<file path="src/rtl/l2_mem_pkg.sv">
// rtl/l2_mem_pkg.sv - shared widths, FSM encoding and write-buffer entry type
package l2_mem_pkg;

   localparam int ADDRW = 28;    // line address width
   localparam int LINEW = 128;   // line data width

   typedef enum logic [1:0] {
      IDLE   = 2'd0,
      RD_MEM = 2'd1,
      WR_MEM = 2'd2
   } wb_state_t;

   typedef struct packed {
      logic             valid;
      logic [ADDRW-1:0] addr;
      logic [LINEW-1:0] data;
   } wb_entry_t;

endpackage

</file>
<file path="src/rtl/wb_cam_fifo.sv">
// rtl/wb_cam_fifo.sv - line FIFO with parallel address compare and coalescing
// Ports:
//   clk, reset     : clock, synchronous active-high reset
//   write_en       : accepted upstream write (coalesces on wr_hit, else appends)
//   addr, wdata    : upstream line address (also the lookup key) and data
//   pop            : retire the head entry
//   excl_head      : head is (or is becoming) in flight, do not coalesce into it
//   rd_hit/rd_data : newest valid entry matching addr, head included
//   wr_hit         : newest valid match eligible for coalescing
//   head_addr/data : oldest entry
//   count          : number of valid entries
module wb_cam_fifo
   import l2_mem_pkg::*;
#(
   parameter int DEPTH = 4,
   parameter int PTRW  = 2
) (
   input  logic             clk,
   input  logic             reset,
   input  logic             write_en,
   input  logic [ADDRW-1:0] addr,
   input  logic [LINEW-1:0] wdata,
   input  logic             pop,
   input  logic             excl_head,
   output logic             rd_hit,
   output logic [LINEW-1:0] rd_data,
   output logic             wr_hit,
   output logic [ADDRW-1:0] head_addr,
   output logic [LINEW-1:0] head_data,
   output logic [PTRW:0]    count
);

   wb_entry_t       entries [DEPTH];
   logic [PTRW-1:0] head;
   logic [PTRW-1:0] tail;
   logic [PTRW-1:0] idx;
   logic [PTRW-1:0] rd_idx;
   logic [PTRW-1:0] wr_idx;

   // Walk from oldest to newest so the last match seen is the newest one.
   // Duplicates only arise when a write lands behind an in-flight head.
   always_comb begin
      rd_hit = 1'b0;
      rd_idx = '0;
      wr_hit = 1'b0;
      wr_idx = '0;
      idx    = '0;
      for (int k = 0; k < DEPTH; k++) begin
         idx = head + PTRW'(k);
         if (entries[idx].valid && entries[idx].addr == addr) begin
            rd_hit = 1'b1;
            rd_idx = idx;
            if (!(excl_head && k == 0)) begin
               wr_hit = 1'b1;
               wr_idx = idx;
            end
         end
      end
   end

   assign rd_data   = entries[rd_idx].data;
   assign head_addr = entries[head].addr;
   assign head_data = entries[head].data;

   always_ff @(posedge clk) begin
      if (reset) begin
         head  <= '0;
         tail  <= '0;
         count <= '0;
         for (int i = 0; i < DEPTH; i++) begin
            entries[i].valid <= 1'b0;
         end
      end else begin
         if (write_en) begin
            if (wr_hit) begin
               entries[wr_idx].data <= wdata;
            end else begin
               entries[tail] <= '{valid: 1'b1, addr: addr, data: wdata};
               tail          <= tail + 1'b1;
            end
         end
         if (pop) begin
            entries[head].valid <= 1'b0;
            head                <= head + 1'b1;
         end
         // A push and a pop on the same edge leave count unchanged.
         case ({write_en && !wr_hit, pop})
            2'b10:   count <= count + 1'b1;
            2'b01:   count <= count - 1'b1;
            default: count <= count;
         endcase
      end
   end

endmodule

</file>
<file path="src/rtl/l2_mem_write_buffer.sv">
// rtl/l2_mem_write_buffer.sv - posted L2 writeback buffer in front of main memory
// Ports:
//   clk, reset                      : clock, synchronous active-high reset
//   up_read/up_write/up_addr/wdata  : L2 request, held until up_ready
//   up_rdata/up_ready               : read data and one-cycle completion pulse
//   mem_read/mem_write/addr/wdata   : memory request, held until mem_ready
//   mem_rdata/mem_ready             : memory read data and completion pulse
//   occupancy                       : buffered line count
module l2_mem_write_buffer
   import l2_mem_pkg::*;
#(
   parameter int DEPTH = 4,
   parameter int PTRW  = 2
) (
   input  logic             clk,
   input  logic             reset,
   input  logic             up_read,
   input  logic             up_write,
   input  logic [ADDRW-1:0] up_addr,
   input  logic [LINEW-1:0] up_wdata,
   output logic [LINEW-1:0] up_rdata,
   output logic             up_ready,
   output logic             mem_read,
   output logic             mem_write,
   output logic [ADDRW-1:0] mem_addr,
   output logic [LINEW-1:0] mem_wdata,
   input  logic [LINEW-1:0] mem_rdata,
   input  logic             mem_ready,
   output logic [PTRW:0]    occupancy
);

   wb_state_t        state;
   logic             rd_hit;
   logic             wr_hit;
   logic [LINEW-1:0] rd_data;
   logic [ADDRW-1:0] head_addr;
   logic [LINEW-1:0] head_data;
   logic [PTRW:0]    count;

   logic sample, req_wr, req_rd, full, rd_miss;
   logic drain_start, rd_start, wr_accept, rd_serve, pop, excl_head;

   // The request is still asserted during our ready pulse, and in RD_MEM the
   // held request is the read already being serviced.
   assign sample      = !up_ready && state != RD_MEM;
   assign req_wr      = sample && up_write;
   assign req_rd      = sample && up_read && !up_write;
   assign full        = count == (PTRW+1)'(DEPTH);
   assign rd_miss     = req_rd && !rd_hit;
   // A full buffer drains ahead of a read miss so writers always make progress.
   assign drain_start = state == IDLE && count != '0 && (!rd_miss || full);
   assign rd_start    = state == IDLE && rd_miss && !drain_start;
   assign wr_accept   = req_wr && (wr_hit || !full);
   assign rd_serve    = req_rd && rd_hit;
   assign pop         = state == WR_MEM && mem_ready;
   // The head's data is captured into mem_wdata when the drain starts, so it
   // must not be coalesced into from that edge on.
   assign excl_head   = state == WR_MEM || drain_start;

   wb_cam_fifo #(.DEPTH(DEPTH), .PTRW(PTRW)) u_fifo (
      .clk       (clk),
      .reset     (reset),
      .write_en  (wr_accept),
      .addr      (up_addr),
      .wdata     (up_wdata),
      .pop       (pop),
      .excl_head (excl_head),
      .rd_hit    (rd_hit),
      .rd_data   (rd_data),
      .wr_hit    (wr_hit),
      .head_addr (head_addr),
      .head_data (head_data),
      .count     (count)
   );

   assign occupancy = count;

   always_ff @(posedge clk) begin
      if (reset) begin
         state     <= IDLE;
         up_ready  <= 1'b0;
         up_rdata  <= '0;
         mem_read  <= 1'b0;
         mem_write <= 1'b0;
         mem_addr  <= '0;
         mem_wdata <= '0;
      end else begin
         up_ready <= wr_accept || rd_serve;
         if (rd_serve) begin
            up_rdata <= rd_data;
         end
         case (state)
            IDLE: begin
               if (drain_start) begin
                  mem_write <= 1'b1;
                  mem_addr  <= head_addr;
                  mem_wdata <= head_data;
                  state     <= WR_MEM;
               end else if (rd_start) begin
                  mem_read <= 1'b1;
                  mem_addr <= up_addr;
                  state    <= RD_MEM;
               end
            end
            RD_MEM: begin
               if (mem_ready) begin
                  mem_read <= 1'b0;
                  up_ready <= 1'b1;
                  up_rdata <= mem_rdata;
                  state    <= IDLE;
               end
            end
            WR_MEM: begin
               if (mem_ready) begin
                  mem_write <= 1'b0;
                  state     <= IDLE;
               end
            end
            default: state <= IDLE;
         endcase
      end
   end

endmodule

</file>
<file path="config.mk">
export PLATFORM = asap7
export DESIGN_NAME = l2_mem_write_buffer
export DESIGN_NICKNAME = d
export VERILOG_FILES = /design/src/rtl/l2_mem_pkg.sv /design/src/rtl/wb_cam_fifo.sv /design/src/rtl/l2_mem_write_buffer.sv
export SDC_FILE = /design/constraint.sdc
export NUM_CORES = 2
export LEC_CHECK = 0
export BUFFER_PORTS_ARGS = -buffer_cell BUFx2_ASAP7_75t_R
export CAP_MARGIN = 5
export CORE_ASPECT_RATIO = 1.25
export CORE_MARGIN = 1.2
export CORE_UTILIZATION = 55
export CORNER = TC
export DETAILED_ROUTE_END_ITERATION = 8
export GPL_TIMING_DRIVEN = 0
export PLACE_DENSITY = 0.82
export SLEW_MARGIN = 10
export SYNTH_ARGS = -nofsm -noshare
export SYNTH_HDL_FRONTEND = slang
export SYNTH_SLANG_ARGS = --single-unit
</file>
<file path="constraint.sdc">
# times in ps, capacitances in fF
create_clock -name clk -period 620 [get_ports clk]
set_input_delay 124 -clock clk [delete_from_list [all_inputs] [get_ports clk]]
set_output_delay 124 -clock clk [all_outputs]
set_load 2 [all_outputs]
</file>
==> results.json <==
{
  "status": "finished, violations left",
  "failed_checks": "setup timing",
  "ant_nets": 0,
  "htreeDepth": 2,
  "wire_per_inst_um": 3.57,
  "synth_cells": 6519,
  "start_kind": "register",
  "clkPwrFrac_pct": 13.5,
  "syn_nets": 6808,
  "layout_setup_ws_ps": -86.6,
  "synth_warnings": 1,
  "vias_per_cell": 8.95,
  "cap_violations": 0,
  "io_buffers": 569,
  "p_comb_share_pct": 50.0,
  "p_int_mw": 6.54,
  "grt_pass1_vias": 58800,
  "place.gp.congestion": 0.763,
  "clk_latency_ps": 118,
  "synth.top_cell.area_share_pct": 34.3,
  "endpoint_kind": "register",
  "root_buffer": "BUFx8",
  "r2r-start": "u_fifo.head[0]",
  "syn_area_um2": 788,
  "core-area_um2": 1420,
  "yosys.area.top_type": "DFFHQNx1",
  "io_pins": 579,
  "dpl.hpwl_mm": 20.9,
  "hold_path_class": "in2reg",
  "rsz0062_at_grt": "yes",
  "p_per_area_nw_per_um2": 11500,
  "fin_crit_ps": 707,
  "cp-startpoint": "u_fifo.head[0]",
  "tightestPinTransition_ps": 146,
  "ir_drop_uv": 4120,
  "p_leak_nw": 888,
  "seq_power_share_pct": 36.5,
  "slew_headroom_pct": 54.5,
  "via_count": 68500,
  "die_area_um2": 1620,
  "fin_hold_ws_ps": 25.7,
  "fin_worst_skew_ps": 17.0,
  "initialDrtViolationCount": 1625,
  "grt_max_degree": 27,
  "drive_gt1_share_pct": 44.8,
  "drc_errors": 0,
  "grt-ovfl-total": 0,
  "fin_crit_sh_pct": 114,
  "cts_buffers": 49,
  "die_w_um": 36.3,
  "row_count": 156,
  "dieHeight_um": 44.7,
  "synth_seq_cells": 926,
  "synthArstFlopShare_pct": 0,
  "cts.sinks": 926,
  "power_switching_mw": 3.77,
  "hp-start": "mem_rdata[12]",
  "ys.flop_type": "DFFHQNx1",
  "finalPower_mw": 10.3,
  "cts_buffer_depth": 3,
  "antenna_cells": 0,
  "nNetsFinal": 7513,
  "swShare_pct": 36.5,
  "yosysMostFrequentCell": "DFFHQNx1",
  "start_util_pct": 55.3,
  "fmaxAchievable_mhz": 1420,
  "required_ps": 716,
  "postCtsHoldBufs": 0,
  "maxSlewViolCount": 0,
  "grt_usage_pct": 19.0,
  "grt_pass1_wl_mm": 37.2,
  "worstSetupPathType": "reg2reg",
  "finalSetupViolCount": 916,
  "netlist_top_cells_count": "DFFHQNx1 (926), INVx1 (805), OA21x2 (712), AO21x1 (710), NAND2x1 (699)",
  "drt_pass1_iterations": 5,
  "wirelength_mm": 27.3,
  "fin_cells": 7656,
  "cts_tree": "done",
  "numPlacedInstances": 7479,
  "worstPathMaxFanout": 10,
  "clkTransAtPathRegs_ps": 24,
  "arrival_ps": 803,
  "synthTopCellsByArea": "DFFHQNx1 (34%), OA211x2 (9.4%), OA21x2 (9.2%)",
  "syn_to_final_growth_pct": 14.1,
  "hold_violations": 0,
  "synth_seq_area_share_pct": 34.3,
  "netlist-cell-type-count": 38,
  "syn-mean-instance-area_um2": 0.121
}
==> layout by cell type, fill, tap and decap left out, types with 18 or more instances in the layout <==
cell      synthesis  layout
OR5x1            30      30
OA211x2         635     635
NAND2x1         699     602
AND2x2          270     265
BUFx4f            3      56
AO21x1          710     709
OR4x1            41      40
BUFx3            60     144
XOR2x2           21      21
XNOR2x2         100     100
NOR2x1           56      48
AOI21x1         166     166
OR3x1           192     191
BUFx2           514     880
OAI22x1         136     136
INVx1           805     798
AND3x1           98      97
AOI22x1         127     127
BUFx12f           0      60
NOR3x1           43      42
OR2x2            33      32
BUFx16f           0      46
DFFHQNx1        926     924
OA21x2          712     712
OAI21x1          18      18
NAND2x2           0      97
BUFx6f           13     105
==> power groups by stage <==
| stage | Clock [mW] | Combinational (mW) | Sequential, mW |
|---|---|---|---|
| 6_report | 1.39 | 5.15 | 3.77 |
| 3_5_place_dp | 0 | 4.87 | 3.83 |
| 5_1_grt | 1.42 | 5.27 | 3.80 |
| 4_1_cts | 1.37 | 4.97 | 3.76 |
| 3_3_place_gp | 0 | 4.82 | 3.81 |
| 2_1_floorplan | 0 | 3.99 | 3.76 |
==> per-stage QoR <==
stage          area (µm²)  setup WS [ps]  setup TNS [ps]  util [%]
6_report              899          -86.6          -53374      63.2
3_3_place_gp          849           -175         -114031      59.7
2_1_floorplan         797          -9.23            -833         -
5_1_grt               899          -84.9          -51976      63.2
3_5_place_dp          849           -170         -113505      59.7
4_1_cts               883          -62.4          -40724      62.0
==> worst max-delay path, stage by stage (launching register included) <==
cell	delay, ps
DFFHQNx2	77
BUFx3	28
BUFx4f	27
BUFx6f	30
AO21x1	28
AO21x1	28
OR4x1	44
OR3x1	30
OR4x1	56
OA33x2	55
OA211x2	52
AOI21x1	21
NAND2x1	15
OR4x1	46
BUFx6f	28
BUFx16f	25
BUFx10	30
NAND2x2	20
OA21x2	23
==> area by class of cell <==
cell class | instances | area, µm²
clock inverter | 18 | 2.78
buffer | 586 | 62.7
timing repair buffer | 659 | 52.1
inverter | 805 | 35.4
sequential | 926 | 270
fill | 7162 | 524
multi-input combinational | 4197 | 445
tap | 391 | 11.4
clock buffer | 74 | 20.3
==> cell families (layout without fill, tap and decap cells) <==
group	count (synthesis)	in the layout	share of synthesized area, %
buf+inv	1396	2142	10.2
compound gates	2575	2575	35.6
xor+xnor	121	121	2.46
simple gates	1501	1501	17.4
flops	926	926	34.3
==> routing by layer <==
metal	GRT usage, %	share of wire (%)	wire length [µm]
M7	0.646	0.49	133
M6	0.137	0.36	99
M5	7.60	6.4	1760
M4	10.1	19	5060
M3	38.6	47	12900
M2	36.5	27	7400
==> path summary, 6_finish.rpt <==
kind,endpoint,slack (ps),depth (start not counted)
worst min register to register,up_rdata[58],66,3
worst min-delay path,up_rdata[12],26,3
worst max register to register,u_fifo.entries[3][102],-87,18
worst max-delay path,u_fifo.entries[3][102],-87,18
==> registers in the layout, summed over array words and instances, names as in the netlist, named ones only <==
name and count:
u_fifo.entries 628, state 2, mem_read 1, u_fifo.count 3, up_ready 1, u_fifo.head 2, mem_write 1, u_fifo.tail 2
mem_wdata 128, mem_addr 28, up_rdata 128
==> what timing repair did <==
item | 4_1_cts | 5_1_grt
setup buffers | 17 | 39
endpoints found under the setup margin | 919 | 915
gates resized for setup | 316 | 277
gates cloned | 11 | 23
endpoints found under the hold margin | 0 | 0
pin swaps | 20 | 36
(Power assumes the default switching activity.)
